This run uses the ASAP7 PDK with modified .lib files. The gates' delay, capacitance and power values were changed, so the results differ from those of the original ASAP7. The other PDK files (.lef, .gds, wire RC) are unchanged.

--- src/rtl/sfa_xbar_switch.sv ---
// sfa_xbar_switch: N-input / M-output AXI-Stream crossbar with per-output
// 2-entry slices and drain-before-apply run-time routing via a config stream.
// Ports:
//   ACLK, ARESETN             clock, asynchronous active-low reset
//   s_tvalid/s_tready/s_tdata N_IN slave streams, input i at [i*DATA_W +: DATA_W]
//   m_tvalid/m_tready/m_tdata N_OUT master streams, output j at [j*DATA_W +: DATA_W]
//   cfg_tvalid/cfg_tready     config word stream; cfg_tdata[7:0] output,
//   cfg_tdata                 [15:8] input select, [16] enable
//   cfg_busy                  high while a word is draining/applying
//   cfg_err                   sticky out-of-range config flag
module sfa_xbar_switch #(
   parameter int DATA_W = 32,
   parameter int N_IN   = 4,
   parameter int N_OUT  = 4,
   parameter int SEL_W  = 2
) (
   input  logic                    ACLK,
   input  logic                    ARESETN,
   input  logic [N_IN-1:0]         s_tvalid,
   output logic [N_IN-1:0]         s_tready,
   input  logic [N_IN*DATA_W-1:0]  s_tdata,
   output logic [N_OUT-1:0]        m_tvalid,
   input  logic [N_OUT-1:0]        m_tready,
   output logic [N_OUT*DATA_W-1:0] m_tdata,
   input  logic                    cfg_tvalid,
   output logic                    cfg_tready,
   input  logic [31:0]             cfg_tdata,
   output logic                    cfg_busy,
   output logic                    cfg_err
);
   localparam logic [1:0] IDLE  = 2'd0;
   localparam logic [1:0] DRAIN = 2'd1;
   localparam logic [1:0] APPLY = 2'd2;

   logic [1:0]        state_q, state_d;
   logic              err_q, err_d;
   logic              load;
   logic              cfg_ok;
   logic              idx_empty;
   logic [7:0]        idx_q;
   logic [SEL_W-1:0]  sel_q;
   logic              en_q;
   logic [N_OUT-1:0]  route_en_q, blocked_q, slice_rdy, push, pop, empty;
   logic [SEL_W-1:0]  route_sel_q [N_OUT];
   logic [DATA_W-1:0] in_data [N_IN];
   logic [N_IN-1:0]   has_dst, all_rdy;
   logic              unused_cfg;

   assign unused_cfg = ^cfg_tdata[31:17];

   for (genvar i = 0; i < N_IN; i++) begin : g_in
      assign in_data[i] = s_tdata[i*DATA_W +: DATA_W];
   end

   // An input is ready only when it has at least one destination and every
   // destination slice can take the beat, so broadcasts are all-or-nothing.
   always_comb begin
      has_dst = '0;
      all_rdy = '1;
      for (int i = 0; i < N_IN; i++)
         for (int j = 0; j < N_OUT; j++)
            if (route_en_q[j] && route_sel_q[j] == SEL_W'(i)) begin
               has_dst[i] = 1'b1;
               all_rdy[i] = all_rdy[i] & slice_rdy[j];
            end
   end
   assign s_tready = has_dst & all_rdy;

   for (genvar j = 0; j < N_OUT; j++) begin : g_out
      logic [1:0]        cnt_q, cnt_d;
      logic [DATA_W-1:0] head_q, tail_q;
      assign slice_rdy[j] = cnt_q != 2'd2 && !blocked_q[j];
      assign push[j]      = route_en_q[j] && s_tvalid[route_sel_q[j]] && s_tready[route_sel_q[j]];
      assign pop[j]       = cnt_q != 2'd0 && m_tready[j];
      assign empty[j]     = cnt_q == 2'd0;
      assign cnt_d        = cnt_q + {1'b0, push[j]} - {1'b0, pop[j]};
      assign m_tvalid[j]  = !empty[j];
      assign m_tdata[j*DATA_W +: DATA_W] = head_q;
      // Push into a full slice cannot happen: slice_rdy excludes count 2.
      always_ff @(posedge ACLK or negedge ARESETN) begin
         if (!ARESETN) begin
            cnt_q  <= 2'd0;
            head_q <= '0;
            tail_q <= '0;
         end else begin
            cnt_q <= cnt_d;
            if (pop[j] && cnt_q == 2'd2)
               head_q <= tail_q;
            else if (push[j] && (cnt_q == 2'd0 || pop[j]))
               head_q <= in_data[route_sel_q[j]];
            if (push[j] && cnt_q == 2'd1 && !pop[j])
               tail_q <= in_data[route_sel_q[j]];
         end
      end
   end

   assign cfg_ok = int'(cfg_tdata[7:0]) < N_OUT && int'(cfg_tdata[15:8]) < N_IN;

   always_comb begin
      idx_empty = 1'b0;
      for (int j = 0; j < N_OUT; j++)
         if (idx_q == 8'(j)) idx_empty = empty[j];
   end

   always_comb begin
      state_d = state_q;
      err_d   = err_q;
      load    = 1'b0;
      if (state_q == IDLE && cfg_tvalid) begin
         if (cfg_ok) begin
            load    = 1'b1;
            state_d = DRAIN;
         end else
            err_d = 1'b1;
      end else if (state_q == DRAIN && idx_empty)
         state_d = APPLY;
      else if (state_q != IDLE && state_q != DRAIN)
         state_d = IDLE;
   end

   always_ff @(posedge ACLK or negedge ARESETN) begin
      if (!ARESETN) begin
         state_q    <= IDLE;
         err_q      <= 1'b0;
         idx_q      <= '0;
         sel_q      <= '0;
         en_q       <= 1'b0;
         route_en_q <= '0;
         blocked_q  <= '0;
         for (int j = 0; j < N_OUT; j++) route_sel_q[j] <= '0;
      end else begin
         state_q <= state_d;
         err_q   <= err_d;
         if (load) begin
            idx_q <= cfg_tdata[7:0];
            sel_q <= cfg_tdata[8 +: SEL_W];
            en_q  <= cfg_tdata[16];
         end
         // Blocking the target output stops new pushes so its slice can drain.
         for (int j = 0; j < N_OUT; j++) begin
            if (load && cfg_tdata[7:0] == 8'(j)) blocked_q[j] <= 1'b1;
            if (state_q == APPLY && idx_q == 8'(j)) begin
               route_en_q[j]  <= en_q;
               route_sel_q[j] <= sel_q;
               blocked_q[j]   <= 1'b0;
            end
         end
      end
   end

   assign cfg_tready = state_q == IDLE;
   assign cfg_busy   = state_q != IDLE;
   assign cfg_err    = err_q;
endmodule

--- config.mk ---
export PLATFORM = asap7
export DESIGN_NAME = sfa_xbar_switch
export DESIGN_NICKNAME = d
export VERILOG_FILES = /design/src/rtl/sfa_xbar_switch.sv
export SDC_FILE = /design/constraint.sdc
export NUM_CORES = 1
export LEC_CHECK = 0
export ABC_CLOCK_PERIOD_IN_PS = 620
export BUFFER_PORTS_ARGS = -buffer_cell BUFx4_ASAP7_75t_R
export CORE_ASPECT_RATIO = 1.4
export CORE_UTILIZATION = 54
export CORNER = WC
export DETAILED_ROUTE_END_ITERATION = 8
export GPL_TIMING_DRIVEN = 0
export HOLD_SLACK_MARGIN = 15.0
export PLACE_DENSITY_LB_ADDON = 0.05
export SYNTH_ARGS = -nofsm -noshare
export SYNTH_HDL_FRONTEND = slang
export SYNTH_SLANG_ARGS = --single-unit
export WC_NLDM_LIB_FILES = /design/modified/asap7sc7p5t_AO_RVT_SS_nldm_211120.lib /design/modified/asap7sc7p5t_INVBUF_RVT_SS_nldm_220122.lib /design/modified/asap7sc7p5t_OA_RVT_SS_nldm_211120.lib /design/modified/asap7sc7p5t_SIMPLE_RVT_SS_nldm_211120.lib /design/modified/asap7sc7p5t_SEQ_RVT_SS_nldm_220123.lib
--- constraint.sdc ---
# times in ps, capacitances in fF
create_clock -name ACLK -period 620 [get_ports ACLK]
set_clock_uncertainty 20 [all_clocks]
set_input_delay 93 -clock ACLK [delete_from_list [all_inputs] [get_ports ACLK]]
set_output_delay 93 -clock ACLK [all_outputs]
set_load 0.5 [all_outputs]
--- asap7_excerpts/config.mk ---
# Excerpt of asap7/config.mk
# The design's config.mk overrides what is set with ?=.
export DONT_USE_CELLS          = *x1p*_ASAP7* *xp*_ASAP7*
export DONT_USE_CELLS          += SDF* ICG*
export IO_PLACER_H             ?= M4
export IO_PLACER_V             ?= M5
export PLACE_DENSITY ?= 0.60
export MIN_ROUTING_LAYER       ?= M2
export MIN_CLK_ROUTING_LAYER   ?= M4
export MAX_ROUTING_LAYER       ?= M7
--- asap7_excerpts/tech.lef ---
# Excerpt of asap7/lef/asap7_tech_1x_201209.lef
LAYER M2
  TYPE ROUTING ;
  DIRECTION HORIZONTAL ;
  WIDTH 0.018 ;
  PITCH 0.045 0.036 ;
END M2
LAYER M3
  TYPE ROUTING ;
  DIRECTION VERTICAL ;
  PITCH 0.036 ;
  WIDTH 0.018 ;
END M3
LAYER M4
  TYPE ROUTING ;
  DIRECTION HORIZONTAL ;
  PITCH 0.048 ;
  WIDTH 0.024 ;
END M4
LAYER M5
  TYPE ROUTING ;
  DIRECTION VERTICAL ;
  PITCH 0.048 ;
  WIDTH 0.024 ;
END M5
LAYER M6
  TYPE ROUTING ;
  DIRECTION HORIZONTAL ;
  PITCH 0.064 ;
  WIDTH 0.032 ;
END M6
LAYER M7
  TYPE ROUTING ;
  DIRECTION VERTICAL ;
  PITCH 0.064 ;
  WIDTH 0.032 ;
  TYPE ROUTING ;
  DIRECTION VERTICAL ;
END M7
# Excerpt of asap7/lef/asap7sc7p5t_28_R_1x_220121a.lef
SITE asap7sc7p5t
  CLASS CORE ;
  SIZE 0.054 BY 0.270 ;
END asap7sc7p5t
--- asap7_excerpts/setRC.tcl ---
# Excerpt of asap7/setRC.tcl
# Resistance in kohm and capacitance in fF, per um of wire. Final timing uses extracted values instead.
set_layer_rc -layer M2 -resistance 4.62311E-02 -capacitance 1.84542E-01
set_layer_rc -layer M3 -resistance 3.63251E-02 -capacitance 1.53955E-01
set_layer_rc -layer M4 -resistance 2.03083E-02 -capacitance 1.89434E-01
set_layer_rc -layer M5 -resistance 1.93005E-02 -capacitance 1.71593E-01
set_layer_rc -layer M6 -resistance 1.18619E-02 -capacitance 1.76146E-01
set_layer_rc -layer M7 -resistance 1.25311E-02 -capacitance 1.47030E-01
set_wire_rc -signal -resistance 3.23151E-02 -capacitance 1.73323E-01
set_wire_rc -clock -resistance 5.13971E-02 -capacitance 1.44549E-01
--- asap7_excerpts/modified/cells.lib ---
/* Modified .lib (not the original ASAP7 values) */
/* Excerpt of the modified library that the flow read. It holds, for a selection of cell families,
   the type with the most total area after synthesis of run 1. It also covers part of the worst
   setup path after layout of run 1. Some of that path's arcs have their delay table, with only the
   index points near the path's slews and loads. The other tables are samples, cut to their first
   index points. Units and nominal conditions, the same in each file, are given once. Other cells,
   attributes and tables are omitted. */
/* /design/modified/asap7sc7p5t_AO_RVT_SS_nldm_211120.lib (modified) */
library (asap7sc7p5t_AO_RVT_SS_nldm_211120) {
  delay_model : table_lookup;
  capacitive_load_unit (1,ff);
  leakage_power_unit : "1pW";
  time_unit : "1ps";
  voltage_unit : "1V";
  nom_voltage : 0.63;
  lu_table_template (delay_template_7x7_x1) {
    variable_1 : input_net_transition;
    variable_2 : total_output_net_capacitance;
  }
  power_lut_template (power_template_7x7_x1) {
    variable_1 : input_transition_time;
    variable_2 : total_output_net_capacitance;
  }
  cell (AOI21x1_ASAP7_75t_R) {
    area : 0.11664;
    leakage_power () {
      value : 1012.91;
    }
    pin (Y) {
      direction : output;
      function : "(!A1 * !B) + (!A2 * !B)";
      timing () {
        related_pin : "A1";
        timing_sense : negative_unate;
        timing_type : combinational;
        cell_fall (delay_template_7x7_x1) {
          index_1 ("10, 20");
          index_2 ("0.72, 1.44");
          values ( \
            "15.1942, 19.0831", \
            "19.1732, 23.1462" \
          );
        }
      }
      internal_power () {
        related_pin : "B";
        when : "(!A1 * !A2)";
        rise_power (power_template_7x7_x1) {
          index_1 ("5, 10");
          index_2 ("0.36, 0.72, 1.44");
          values ( \
            "0.192626, 0.194985, 0.197279", \
            "0.189306, 0.190557, 0.193804" \
          );
        }
      }
    }
    pin (A1) {
      direction : input;
      capacitance : 1.03974;
    }
    pin (A2) {
      direction : input;
      capacitance : 0.894206;
    }
    pin (B) {
      direction : input;
      capacitance : 1.07701;
    }
  }
}
/* /design/modified/asap7sc7p5t_INVBUF_RVT_SS_nldm_220122.lib (modified) */
library (asap7sc7p5t_INVBUF_RVT_SS_nldm_211120) {
  lu_table_template (delay_template_7x7_x1) {
    variable_1 : input_net_transition;
    variable_2 : total_output_net_capacitance;
  }
  cell (BUFx2_ASAP7_75t_R) {
    area : 0.0729;
    leakage_power () {
      value : 1263.55;
    }
    pin (Y) {
      direction : output;
      function : "A";
    }
    pin (A) {
      direction : input;
      capacitance : 0.491305;
    }
  }
  cell (BUFx6f_ASAP7_75t_R) {
    area : 0.1458;
    pin (Y) {
      direction : output;
      function : "A";
      timing () {
        related_pin : "A";
        timing_sense : positive_unate;
        timing_type : combinational;
        cell_rise (delay_template_7x7_x1) {
          index_1 ("80, 160");
          index_2 ("2.88, 5.76");
          values ( \
            "38.1865, 41.7599", \
            "50.0971, 53.9615" \
          );
        }
      }
    }
    pin (A) {
      direction : input;
      capacitance : 1.08566;
    }
  }
  cell (INVx1_ASAP7_75t_R) {
    area : 0.04374;
    leakage_power () {
      value : 685.943;
    }
    pin (Y) {
      direction : output;
      function : "!A";
    }
    pin (A) {
      direction : input;
      capacitance : 0.636643;
    }
  }
  cell (INVx2_ASAP7_75t_R) {
    area : 0.05832;
    pin (Y) {
      direction : output;
      function : "!A";
      timing () {
        related_pin : "A";
        timing_sense : negative_unate;
        timing_type : combinational;
        cell_rise (delay_template_7x7_x1) {
          index_1 ("40, 80");
          index_2 ("1.44, 2.88, 5.76");
          values ( \
            "30.184, 41.1478, 57.1399", \
            "39.8749, 55.0643, 77.5831" \
          );
        }
      }
    }
    pin (A) {
      direction : input;
      capacitance : 1.2203;
    }
  }
}
/* /design/modified/asap7sc7p5t_OA_RVT_SS_nldm_211120.lib (modified) */
library (asap7sc7p5t_OA_RVT_SS_nldm_211120) {
  lu_table_template (delay_template_7x7_x1) {
    variable_1 : input_net_transition;
    variable_2 : total_output_net_capacitance;
  }
  power_lut_template (power_template_7x7_x1) {
    variable_1 : input_transition_time;
    variable_2 : total_output_net_capacitance;
  }
  cell (OA211x2_ASAP7_75t_R) {
    area : 0.11664;
    leakage_power () {
      value : 2244.72;
    }
    pin (Y) {
      direction : output;
      function : "(A1 * B * C) + (A2 * B * C)";
      internal_power () {
        related_pin : "C";
        when : "(!A1 * A2 * B)";
        rise_power (power_template_7x7_x1) {
          index_1 ("5, 10");
          index_2 ("1.44, 2.88");
          values ( \
            "0.122573, 0.125786", \
            "0.121997, 0.125219" \
          );
        }
      }
    }
    pin (A1) {
      direction : input;
      capacitance : 0.533971;
    }
    pin (A2) {
      direction : input;
      capacitance : 0.568056;
    }
    pin (B) {
      direction : input;
      capacitance : 0.430632;
    }
    pin (C) {
      direction : input;
      capacitance : 0.442684;
    }
  }
  cell (OAI21x1_ASAP7_75t_R) {
    area : 0.11664;
    pin (Y) {
      direction : output;
      function : "(!A1 * !A2) + (!B)";
      timing () {
        related_pin : "A1";
        timing_sense : negative_unate;
        timing_type : combinational;
        cell_fall (delay_template_7x7_x1) {
          index_1 ("40, 80");
          index_2 ("1.44, 2.88");
          values ( \
            "30.9252, 41.1772", \
            "39.7737, 52.3257" \
          );
        }
      }
    }
    pin (A1) {
      direction : input;
      capacitance : 1.21332;
    }
    pin (A2) {
      direction : input;
      capacitance : 1.03175;
    }
    pin (B) {
      direction : input;
      capacitance : 1.37772;
    }
  }
}
/* /design/modified/asap7sc7p5t_SIMPLE_RVT_SS_nldm_211120.lib (modified) */
library (asap7sc7p5t_SIMPLE_RVT_SS_nldm_211120) {
  lu_table_template (delay_template_7x7_x1) {
    variable_1 : input_net_transition;
    variable_2 : total_output_net_capacitance;
  }
  cell (AND4x1_ASAP7_75t_R) {
    area : 0.10206;
    leakage_power () {
      value : 968.38;
    }
    pin (Y) {
      direction : output;
      function : "(A * B * C * D)";
      timing () {
        related_pin : "A";
        timing_sense : positive_unate;
        timing_type : combinational;
        cell_rise (delay_template_7x7_x1) {
          index_1 ("5, 10, 20");
          index_2 ("0.72, 1.44");
          values ( \
            "48.9784, 57.1215", \
            "50.2765, 58.3906", \
            "53.2101, 61.3314" \
          );
        }
      }
    }
    pin (A) {
      direction : input;
      capacitance : 0.459041;
    }
    pin (B) {
      direction : input;
      capacitance : 0.424081;
    }
    pin (C) {
      direction : input;
      capacitance : 0.421066;
    }
    pin (D) {
      direction : input;
      capacitance : 0.436979;
    }
  }
  cell (NAND2x1_ASAP7_75t_R) {
    area : 0.08748;
    leakage_power () {
      value : 642.537;
    }
    pin (Y) {
      direction : output;
      function : "(!A) + (!B)";
    }
    pin (A) {
      direction : input;
      capacitance : 1.15612;
    }
    pin (B) {
      direction : input;
      capacitance : 1.15556;
    }
  }
  cell (NAND3x2_ASAP7_75t_R) {
    area : 0.2916;
    pin (Y) {
      direction : output;
      function : "(!A) + (!B) + (!C)";
      timing () {
        related_pin : "B";
        timing_sense : negative_unate;
        timing_type : combinational;
        cell_rise (delay_template_7x7_x1) {
          index_1 ("10, 20, 40");
          index_2 ("2.88, 5.76, 11.52");
          values ( \
            "29.689, 41.1694, 63.7472", \
            "33.7222, 45.2988, 67.7311", \
            "42.5094, 53.7599, 76.6168" \
          );
        }
      }
    }
    pin (A) {
      direction : input;
      capacitance : 3.08405;
    }
    pin (B) {
      direction : input;
      capacitance : 3.01159;
    }
    pin (C) {
      direction : input;
      capacitance : 2.75784;
    }
  }
  cell (NOR2x1_ASAP7_75t_R) {
    area : 0.08748;
    leakage_power () {
      value : 1393.11;
    }
    pin (Y) {
      direction : output;
      function : "(!A * !B)";
      timing () {
        related_pin : "A";
        timing_sense : negative_unate;
        timing_type : combinational;
        cell_rise (delay_template_7x7_x1) {
          index_1 ("5, 10");
          index_2 ("0.72, 1.44, 2.88");
          values ( \
            "12.5502, 16.7353, 25.0142", \
            "14.0191, 18.2353, 26.5481" \
          );
        }
      }
    }
    pin (A) {
      direction : input;
      capacitance : 0.968411;
    }
    pin (B) {
      direction : input;
      capacitance : 0.984324;
    }
  }
  cell (OR2x2_ASAP7_75t_R) {
    area : 0.08748;
    leakage_power () {
      value : 2024.85;
    }
    pin (Y) {
      direction : output;
      function : "(A) + (B)";
    }
    pin (A) {
      direction : input;
      capacitance : 0.444652;
    }
    pin (B) {
      direction : input;
      capacitance : 0.457612;
    }
  }
  cell (OR4x1_ASAP7_75t_R) {
    area : 0.10206;
    pin (Y) {
      direction : output;
      function : "(A) + (B) + (C) + (D)";
      timing () {
        related_pin : "B";
        timing_sense : positive_unate;
        timing_type : combinational;
        cell_fall (delay_template_7x7_x1) {
          index_1 ("5, 10, 20");
          index_2 ("0.72, 1.44, 2.88, 5.76");
          values ( \
            "67.5276, 75.4682, 88.2013, 109.266", \
            "68.6196, 76.581, 89.2948, 110.365", \
            "70.8701, 78.8386, 91.5502, 112.614" \
          );
        }
      }
    }
    pin (A) {
      direction : input;
      capacitance : 0.520749;
    }
    pin (B) {
      direction : input;
      capacitance : 0.479287;
    }
    pin (C) {
      direction : input;
      capacitance : 0.475502;
    }
    pin (D) {
      direction : input;
      capacitance : 0.493449;
    }
  }
  cell (TIEHIx1_ASAP7_75t_R) {
    area : 0.04374;
    leakage_power () {
      value : 0.891531;
    }
    pin (H) {
      direction : output;
      function : "1";
    }
  }
  cell (XNOR2x1_ASAP7_75t_R) {
    area : 0.17496;
    leakage_power () {
      value : 2791.85;
    }
    pin (Y) {
      direction : output;
      function : "(A * B) + (!A * !B)";
      timing () {
        related_pin : "A";
        timing_sense : positive_unate;
        timing_type : combinational;
        when : "B";
        cell_rise (delay_template_7x7_x1) {
          index_1 ("5, 10, 20");
          index_2 ("0.72, 1.44");
          values ( \
            "38.1128, 42.7051", \
            "40.0502, 44.5359", \
            "44.6861, 49.0064" \
          );
        }
      }
    }
    pin (A) {
      direction : input;
      capacitance : 1.1702;
    }
    pin (B) {
      direction : input;
      capacitance : 1.17761;
    }
  }
}
/* /design/modified/asap7sc7p5t_SEQ_RVT_SS_nldm_220123.lib (modified) */
library (asap7sc7p5t_SEQ_RVT_SS_nldm_220123) {
  lu_table_template (delay_template_7x7) {
    variable_1 : input_net_transition;
    variable_2 : total_output_net_capacitance;
  }
  power_lut_template (passive_power_template_7x1) {
    variable_1 : input_transition_time;
  }
  cell (DFFASRHQNx1_ASAP7_75t_R) {
    area : 0.37908;
    leakage_power () {
      value : 3163.47;
    }
    pin (QN) {
      direction : output;
      function : "IQN";
      timing () {
        related_pin : "CLK";
        timing_sense : non_unate;
        timing_type : rising_edge;
        cell_fall (delay_template_7x7) {
          index_1 ("20, 40");
          index_2 ("1.44, 2.88");
          values ( \
            "102.848, 118.188", \
            "110.305, 125.655" \
          );
        }
      }
    }
    pin (CLK) {
      direction : input;
      capacitance : 0.407943;
      internal_power () {
        when : "(!D * !RESETN * !SETN * !QN)";
        rise_power (passive_power_template_7x1) {
          index_1 ("5, 10");
          values ( \
            "0.201655, 0.200161" \
          );
        }
      }
    }
    pin (D) {
      direction : input;
      capacitance : 0.496142;
    }
    pin (RESETN) {
      direction : input;
      capacitance : 0.661783;
    }
    pin (SETN) {
      direction : input;
      capacitance : 0.964825;
    }
    ff (IQN,IQNN) {
      clear : "!SETN";
      clocked_on : "CLK";
      next_state : "!D";
      preset : "!RESETN";
    }
  }
}
# results with the modified .lib
# Cells and area after synthesis of run 1, for the excerpt's cell types
# synth_cell_usage
lib_cell	count	total_area_um2
DFFASRHQNx1	294	111.450
AOI21x1	262	30.560
OA211x2	261	30.443
BUFx2	220	16.038
AND4x1	132	13.472
NAND2x1	153	13.384
NOR2x1	145	12.685
OR2x2	129	11.285
INVx1	226	9.885
BUFx6f	24	3.499
OAI21x1	14	1.633
OR4x1	13	1.327
NAND3x2	3	0.875
XNOR2x1	4	0.700
INVx2	3	0.175
TIEHIx1	1	0.044
other types (22)	540	51.482
all cells	2424	308.936

# Worst setup path after layout of run 1, arc by arc
# Loads are pin plus wire capacitance. Wire resistance can move a delay away from a plain table lookup.
# layout_launch
kind	register -> register
launch_clk_at_ps	113.0
# layout_path_arcs
lib_cell	pins	edges	wire_delay_in_ps	input_transition_ps	output_load_fF	arc_delay_ps
DFFASRHQNx1	CLK to QN	rise to fall	0.0	22.6	2.04	110.2
INVx2	A to Y	fall to rise	0.2	56.2	4.03	53.9
OAI21x1	A1 to Y	rise to fall	0.8	68.5	1.65	38.9
AO33x2	B2 to Y	fall to fall	0.2	56.0	1.85	91.3
BUFx6f	A to Y	fall to fall	0.1	32.0	2.77	29.8
OR4x1	B to Y	fall to fall	0.2	11.3	1.94	81.2
AO21x2	A1 to Y	fall to fall	0.2	44.9	4.08	68.9
BUFx6f	A to Y	fall to fall	0.9	38.5	3.75	32.8
NAND3x2	B to Y	fall to rise	0.3	13.1	8.40	52.3
BUFx6f	A to Y	rise to rise	1.2	101.1	4.73	43.4
BUFx12f	A to Y	rise to rise	0.6	19.4	5.78	23.6
AOI21x1	A1 to Y	rise to fall	1.1	13.4	0.80	17.0
# layout_path_end
arrival_ps	762.2
t_required_ps	699.8
setup_slack_ps	-62.4

# results with the modified .lib
==> metrics.md, run 1 <==
| Metric | Value |
|---|---|
| Outcome | finished, violations left |
| Failing checks | negative setup slack |
| Vias post-DR | around 27k |
| RSZ-0062 raised after global routing | yes |
| Finished Core Util | 0.679 |
| P per Cell Area | 2430 mW/mm^2 |
| CTS tree | built |
| Core area | 566 um^2 |
| Final Cell Area | 384 um^2 |
| Cells after Synth | 2424 |
| CP Max Fanout | 6 |
| Max-slew violations | 0 |
| DRC Markers | 0 |
| Gpl congestion | 0.666 |
| Worst setup margin | -62.4 ps |
| Share of layout cells above drive strength 1 | 0.412 |
| Sw power | 0.283 mW |
| Crit path required time | 700 ps |
| Final setup viols | 268 |
| Hold WC Path Type | in2reg |
| Number of port buffers | about 260 |
| Logic gate share of total power | 0.240 |
| Post-DP HPWL | 7450 um |
| #FFs+latches synth | 294 |
| Router iterations before antenna repair | 6 |
| Ant. Diodes | 0 |
| Chip width | 22.2 um |
| CP endpoint kind | flop |
| Cell area after synthesis | just over 300 um^2 |
| CTS Sinks | 294 |
| Total Routing Usage GR | 0.167 |
| Worst-path clk slew | around 23 ps |
| Slew margin rel. | 0.293 |
| Final ANT Viol Nets | 0 |
| Largest net degree at the start of global routing | ~110 |
| Tcrit/Tclk final | 1.10 |
| Drt wl/cell | 2.92 um |
| Clock Latency Late Sink | 115 ps |
| VDD IR max | 1.60 mV |
| Ports | 310 |
| Vias in the first global route | about 24k |
| Crit path DAT | between 700 and 800 ps |
| Starting density of the core | 0.546 |
| Lkg Pwr | slightly above 4000 nW |
| First-pass GRT wire length | 14000 um |
| Crit Path Category | reg2reg |
| Synth unique cells | 38 |
| Seq/Total Area, Yosys | 0.361 |
| Startpoint class of the critical path | flop |
| Clock Power Share | 0.305 |
| Total wire length | slightly below 10000 um |
| Yosys warning total | 1 |
| Max Cap Viol | 0 |
| Power Total | 0.933 mW |
| DP Area | 356 um^2 |
| Max Clk Rate | approximately 1.5 GHz |
| Crit path time final | 682 ps |
| FP Rows | ~100 |
| TritonCTS Buffers | 17 |
| Sw Ratio | 0.304 |
| Reg power frac | 0.456 |
| H-tree depth | 1 |
| Die H | 30.3 um |
| Initial DRC count | between 600 and 700 |
| Worst slew pin tran | 226 ps |
| Clock buffer depth | 3 |
| Internal Pwr Total | 0.646 mW |
| Total grt overflow | 0 |
| Endpoints failing hold | 0 |
| Area grow syn2layout | 24.4% |
| Die area | 673 um^2 |
| Final Net Count | between 3k and 4k |
| Avg Cell Area, Syn | 0.127 um^2 |
| CTS Root Buffer Type | BUFx8 |
| Vias/cell | about 8.2 |
==> power by group through the flow <==
stage / logic, mW / clock network [mW] / registers, mW
6_report: 0.223 / 0.284 / 0.425
5_1_grt: 0.235 / 0.297 / 0.427
4_1_cts: 0.223 / 0.284 / 0.425
2_1_floorplan: 0.118 / 0 / 0.427
3_3_place_gp: 0.217 / 0 / 0.434
3_5_place_dp: 0.221 / 0 / 0.432
==> path summary, 6_finish.rpt <==
check | startpoint | endpoint | slack, ps | cells past startpoint
setup / recovery | g_out[1].cnt_q[0]$_DFF_PN0_ | g_out[0].head_q[7]$_DFFE_PN0P_ | -62 | 11
hold / removal | cfg_tdata[9] | sel_q[1]$_DFFE_PN0P_ | 23 | 3
setup reg to reg | g_out[1].cnt_q[0]$_DFF_PN0_ | g_out[0].head_q[7]$_DFFE_PN0P_ | -62 | 11
hold reg to reg | idx_q[2]$_DFFE_PN0P_ | idx_q[2]$_DFFE_PN0P_ | 66 | 1
max in group asynchronous | ARESETN | idx_q[6]$_DFFE_PN0P_ | 448 | 4
min in group asynchronous | ARESETN | g_out[3].tail_q[25]$_DFFE_PN0P_ | 24 | 4
==> worst max-delay path, stage by stage (launching register included) <==
cell	delay, ps
DFFASRHQNx1	110
INVx2	54
OAI21x1	39
AO33x2	91
BUFx6f	30
OR4x1	81
AO21x2	69
BUFx6f	33
NAND3x2	52
BUFx6f	43
BUFx12f	24
AOI21x1	17
==> per-layer routing <==
layer  vias up  track usage  routed length, um
M7           -      0.00181                 16
M6           6    0.0000952                 11
M5          14       0.0580                537
M4         396       0.0464               1370
M3        2586        0.351               4950
M2       14900        0.358               2890
M1        9507            -                  -
==> stage by stage <==
stage | worst slack, ps | hold slack [ps] | std cells | TNS, ps
finish | -62.4 | 23.3 | 3343 | -11603
global route | -67.6 | 21.1 | 3343 | -13843
CTS | -44.5 | 21.9 | 3306 | -7254
detailed placement | -138 | 67.2 | 3189 | -27516
global placement | -135 | 67.3 | 3187 | -26153
floorplan | -35.0 | 42.5 | 2717 | -4013
==> cell usage after synthesis (all sizes together) <==
master	instances	area share
TIEHI	1	0.00014
OA211	261	0.099
NOR2	145	0.041
DFFASRHQN	294	0.36
OR3	14	0.0040
OR4	13	0.0043
OA33	6	0.0028
AO211	1	0.00076
AND4	132	0.044
AND3	23	0.0066
NOR3	3	0.0016
AO32	3	0.0011
AOI21	262	0.099
OR5	1	0.00038
BUF	263	0.069
OAI21	14	0.0053
AO21	280	0.079
OR2	129	0.037
INV	231	0.033
AOI22	2	0.00094
NAND2	153	0.043
AND2	21	0.0059
AO33	2	0.00094
NAND3	5	0.0039
XNOR2	8	0.0043
AOI211	1	0.00057
OA222	2	0.0011
OA21	154	0.051
==> sequential cells by signal (all words and copies together) (netlist names) <==
signal and count:
blocked_q 4, g_out.head_q 128, en_q 1, idx_q 8, g_out.cnt_q 8, sel_q 2
route_en_q 4, g_out.tail_q 128, route_sel_q 8, state_q 2, cfg_err 1
==> layout by cell type, fill, tap and decap left out, types with 12 or more instances in the layout <==
master       count
BUFx2          186
TIEHIx1        294
OA21x2         154
BUFx12f         38
AND4x1         132
BUFx16f         14
BUFx3           88
OA211x2        261
INVx1          217
AND3x1          16
NOR2x1         143
OR4x1           13
OR2x2          129
AOI21x1        262
OR3x1           14
DFFASRHQNx1    294
BUFx6f          72
NAND2x1        153
AO21x1         277
AND2x2          19
INVx2           12
BUFx4          257
OAI21x1         14
==> cell type report <==
type / count / area [um^2]
Tie cell: 294 / 12.9
Tap cell: 208 / 6.07
Sequential cell: 294 / 111
Timing Repair Buffer: 391 / 43.7
Multi-Input combinational cell: 1635 / 167
Clock buffer: 20 / 5.42
Clock inverter: 10 / 1.02
Fill cell: 3172 / 181
Buffer: 260 / 26.3
Inverter: 231 / 10.5
==> repair_timing <==
action / in CTS / in global routing
endpoints found under the setup margin: 268 / 268
hold endpoints to repair: 112 / 0
cloned: 10 / 14
pin swaps: 45 / 95
hold buffers: 6 / 0
setup buffers: 72 / 27
==> kinds of logic after synthesis <==
logic type                Yosys count  share of synthesized area
AOI/OAI and AO/OA                 988                      0.341
xor gates and xnor gates            8                    0.00434
buffers and inverters             494                      0.102
DFF                               294                      0.361
other                               1                   0.000142
and+or+nand+nor                   639                      0.191
Note: power is estimated with default switching activity, not from simulation.
==> run 2, diff against run 1 <==
--- a/config.mk
+++ b/config.mk
@@ -7,7 +7,7 @@
 export LEC_CHECK = 0
 export ABC_CLOCK_PERIOD_IN_PS = 620
 export BUFFER_PORTS_ARGS = -buffer_cell BUFx4_ASAP7_75t_R
-export CORE_ASPECT_RATIO = 1.4
+export CORE_MARGIN = 1.2
 export CORE_UTILIZATION = 54
 export CORNER = WC
 export DETAILED_ROUTE_END_ITERATION = 8
# results with the modified .lib
==> run 2 against run 1 <==
- the flow still finishes with violations (negative setup slack)
- utilization up 0.48 points
- global-route usage down 0.54 points
- non-clock buffer count up 14
- routed wire length down 0.25%
- sequential power about the same
- via count down 0.14%
- first-iteration DRC count up 18%
- power up 4.1%
- critical path depth down 1
- register-to-register slack worse by 3 ps
- count of clock-buffer cells in the layout up 5
- sequential cell count unchanged
- critical path type unchanged
- critical endpoint is now g_out[3].tail_q[23]$_DFFE_PN0P_
==> metrics.md, run 2 (same netlist as run 1, synthesis figures left out) <==
| Metric | Value |
|---|---|
| Clock Latency Late Sink | 120 ps (+5 ps) |
| Max-slew violations | 0 (unchanged) |
| Failing checks | negative setup slack |
| Post-DP HPWL | 7450 um (about the same) |
| Final Cell Area | 388 um^2 (+0.98%) |
| Worst setup margin | -65.4 ps (-3.03 ps) |
| Setup TNS Final | -12397 ps (-793 ps) |
| TritonCTS Buffers | 19 (+2) |
| Chip width | 26.3 um (+18%) |
| Endpoints failing hold | 0 (unchanged) |
| Regs by FF count | g_out.head_q (128), g_out.tail_q (128) |
| Crit path required time | 674 ps (-26 ps) |
| Ports | 310 (unchanged) |
| Router iterations before antenna repair | 4 (-2) |
| Share of layout cells above drive strength 1 | 0.415 (+0.00304) |
| Crit Path Category | reg2reg |
| CP Max Fanout | 10 (+4) |
| CP endpoint kind | flop |
| Vias/cell | 8.24 (+0.28%) |
| CTS Sinks | 294 (unchanged) |
| Final setup viols | 267 (-0.37%) |
| Finished Layout Cells | 3329 (-0.42%) |
| Commonest cells after routing, fill and taps aside | DFFASRHQNx1 (294), TIEHIx1 (294), AO21x1 (277) |
| RSZ-0062 raised after global routing | yes |
| Final ANT Viol Nets | 0 (unchanged) |
| Worst slack at placement | -146 ps (-7.59 ps) |
| Dpl cells | 3158 (-0.97%) |
| Total Routing Usage GR | 0.161 (-0.00542) |
| Number of port buffers | 262 (unchanged) |
| Core area | 567 um^2 (+0.27%) |
| FP Rows | 88 (-15%) |
| Die area | 693 um^2 (+2.9%) |
| Outcome | finished, violations left |
| Gpl congestion | 0.646 (-3.0%) |
| Tcrit/Tclk final | 1.11 (+0.00488) |
| P per Cell Area | 2500 mW/mm^2 (+3.1%) |
| Vias post-DR | 27.4k (-0.14%) |
| Area of the multi-input gates | 167 um^2 (about the same) |
| Largest net degree at the start of global routing | 86 (-23%) |
| Drt wl/cell | 2.93 um (+0.17%) |
| Crit path time final | 685 ps (+3.03 ps) |
| H-tree depth | 1 (unchanged) |
| Die H | 26.3 um (-13%) |
| Final Net Count | 3311 (+0.49%) |
| Lkg Pwr | 4210 nW (+2.8%) |
| Startpoint class of the critical path | flop |
| Power Total | 0.971 mW (+4.1%) |
| Crit path DAT | 740 ps (-22 ps) |
| VDD IR max | 1.70 mV (+6.5%) |
| Storage cell area | 111 um^2 (unchanged) |
| Slew margin rel. | 0.229 (-0.0646) |
| WHS | 23.8 ps (+0.422 ps) |
| CTS tree | built |
| First-pass GRT wire length | 14100 um (+0.52%) |
| Initial DRC count | 800 (+18%) |
| DP Area | 356 um^2 (-0.14%) |
| # fillers | 3049 (-3.9%) |
| Worst-path clk slew | 21 ps (-2 ps) |
| Clock buffer depth | 3 (unchanged) |
| Hold WC Path Type | in2reg |
| DRC Markers | 0 (unchanged) |
| Ant. Diodes | 0 (unchanged) |
| Area grow syn2layout | 25.6% |
| Total wire length | 9740 um (-0.25%) |
| Max Clk Rate | 1.46 GHz (-0.44%) |
| Vias in the first global route | 24.0k (-0.96%) |
| Finished Core Util | 0.684 (+0.00482) |
| Starting density of the core | 0.545 (-0.00146) |
| Max Cap Viol | 0 (unchanged) |
| Worst slew pin tran | 247 ps (+20.7 ps) |
| Total grt overflow | 0 (unchanged) |
| CTS Root Buffer Type | BUFx8 |
## run 2: cell types whose count changed in the layout (fill, tap and decap cells not counted), moves of 3 or more
cell     delta
BUFx4f      -4
BUFx3       -3
BUFx12f    +12
INVx2       -3
BUFx2      +11
## run 2: final timing paths
check	from	endpoint	slack [ps]	cells past startpoint
min in group asynchronous	ARESETN	g_out[1].tail_q[2]$_DFFE_PN0P_	34	5
setup reg to reg	route_sel_q[1]$_DFFE_PN0P_	g_out[3].tail_q[23]$_DFFE_PN0P_	-65	10
hold reg to reg	idx_q[2]$_DFFE_PN0P_	idx_q[2]$_DFFE_PN0P_	68	1
hold / removal	cfg_tdata[8]	sel_q[0]$_DFFE_PN0P_	24	3
max in group asynchronous	ARESETN	g_out[0].head_q[28]$_DFFE_PN0P_	364	6
setup / recovery	route_sel_q[1]$_DFFE_PN0P_	g_out[3].tail_q[23]$_DFFE_PN0P_	-65	10
## run 2: critical path, cell delays in order (launching register included)
cell	delay, ps
DFFASRHQNx1	107
INVx2	46
OR3x1	68
OA222x2	92
BUFx3	37
NAND3x1	41
AOI21x1	33
BUFx6f	36
BUFx2	48
OA211x2	82
AOI21x1	28
## run 2: layer usage
metal  GRT usage  vias to the layer above  wire [um]
M7             0                        -          1
M6             0                        2          4
M2         0.365                    15100       3080
M4        0.0481                      343       1430
M3         0.319                     2444       4650
M5        0.0601                       10        566
M1             -                     9542          -
## run 2: repair_timing
action                                  4_1_cts  5_1_grt
endpoints found under the setup margin      268      268
cloned                                       15       10
setup buffers                                82       26
hold buffers                                  7        2
pin swaps                                    66       32
hold endpoints to repair                     80        2
## run 2: cell type report
cell class	instances	share of cell area
clock inverters	9	0.00319
tie cells	294	0.0331
repair buffers	403	0.117
plain buffers	262	0.0713
flip-flops and latches	294	0.287
well taps	176	0.0132
inverters	231	0.0270
multi-input cells	1635	0.431
clock buffers	25	0.0172
## run 2: power breakdown
group	switching, mW	total [mW]	internal (mW)
combinational	0.106	0.222	0.113
sequential	0.0208	0.425	0.404
clock	0.164	0.323	0.159
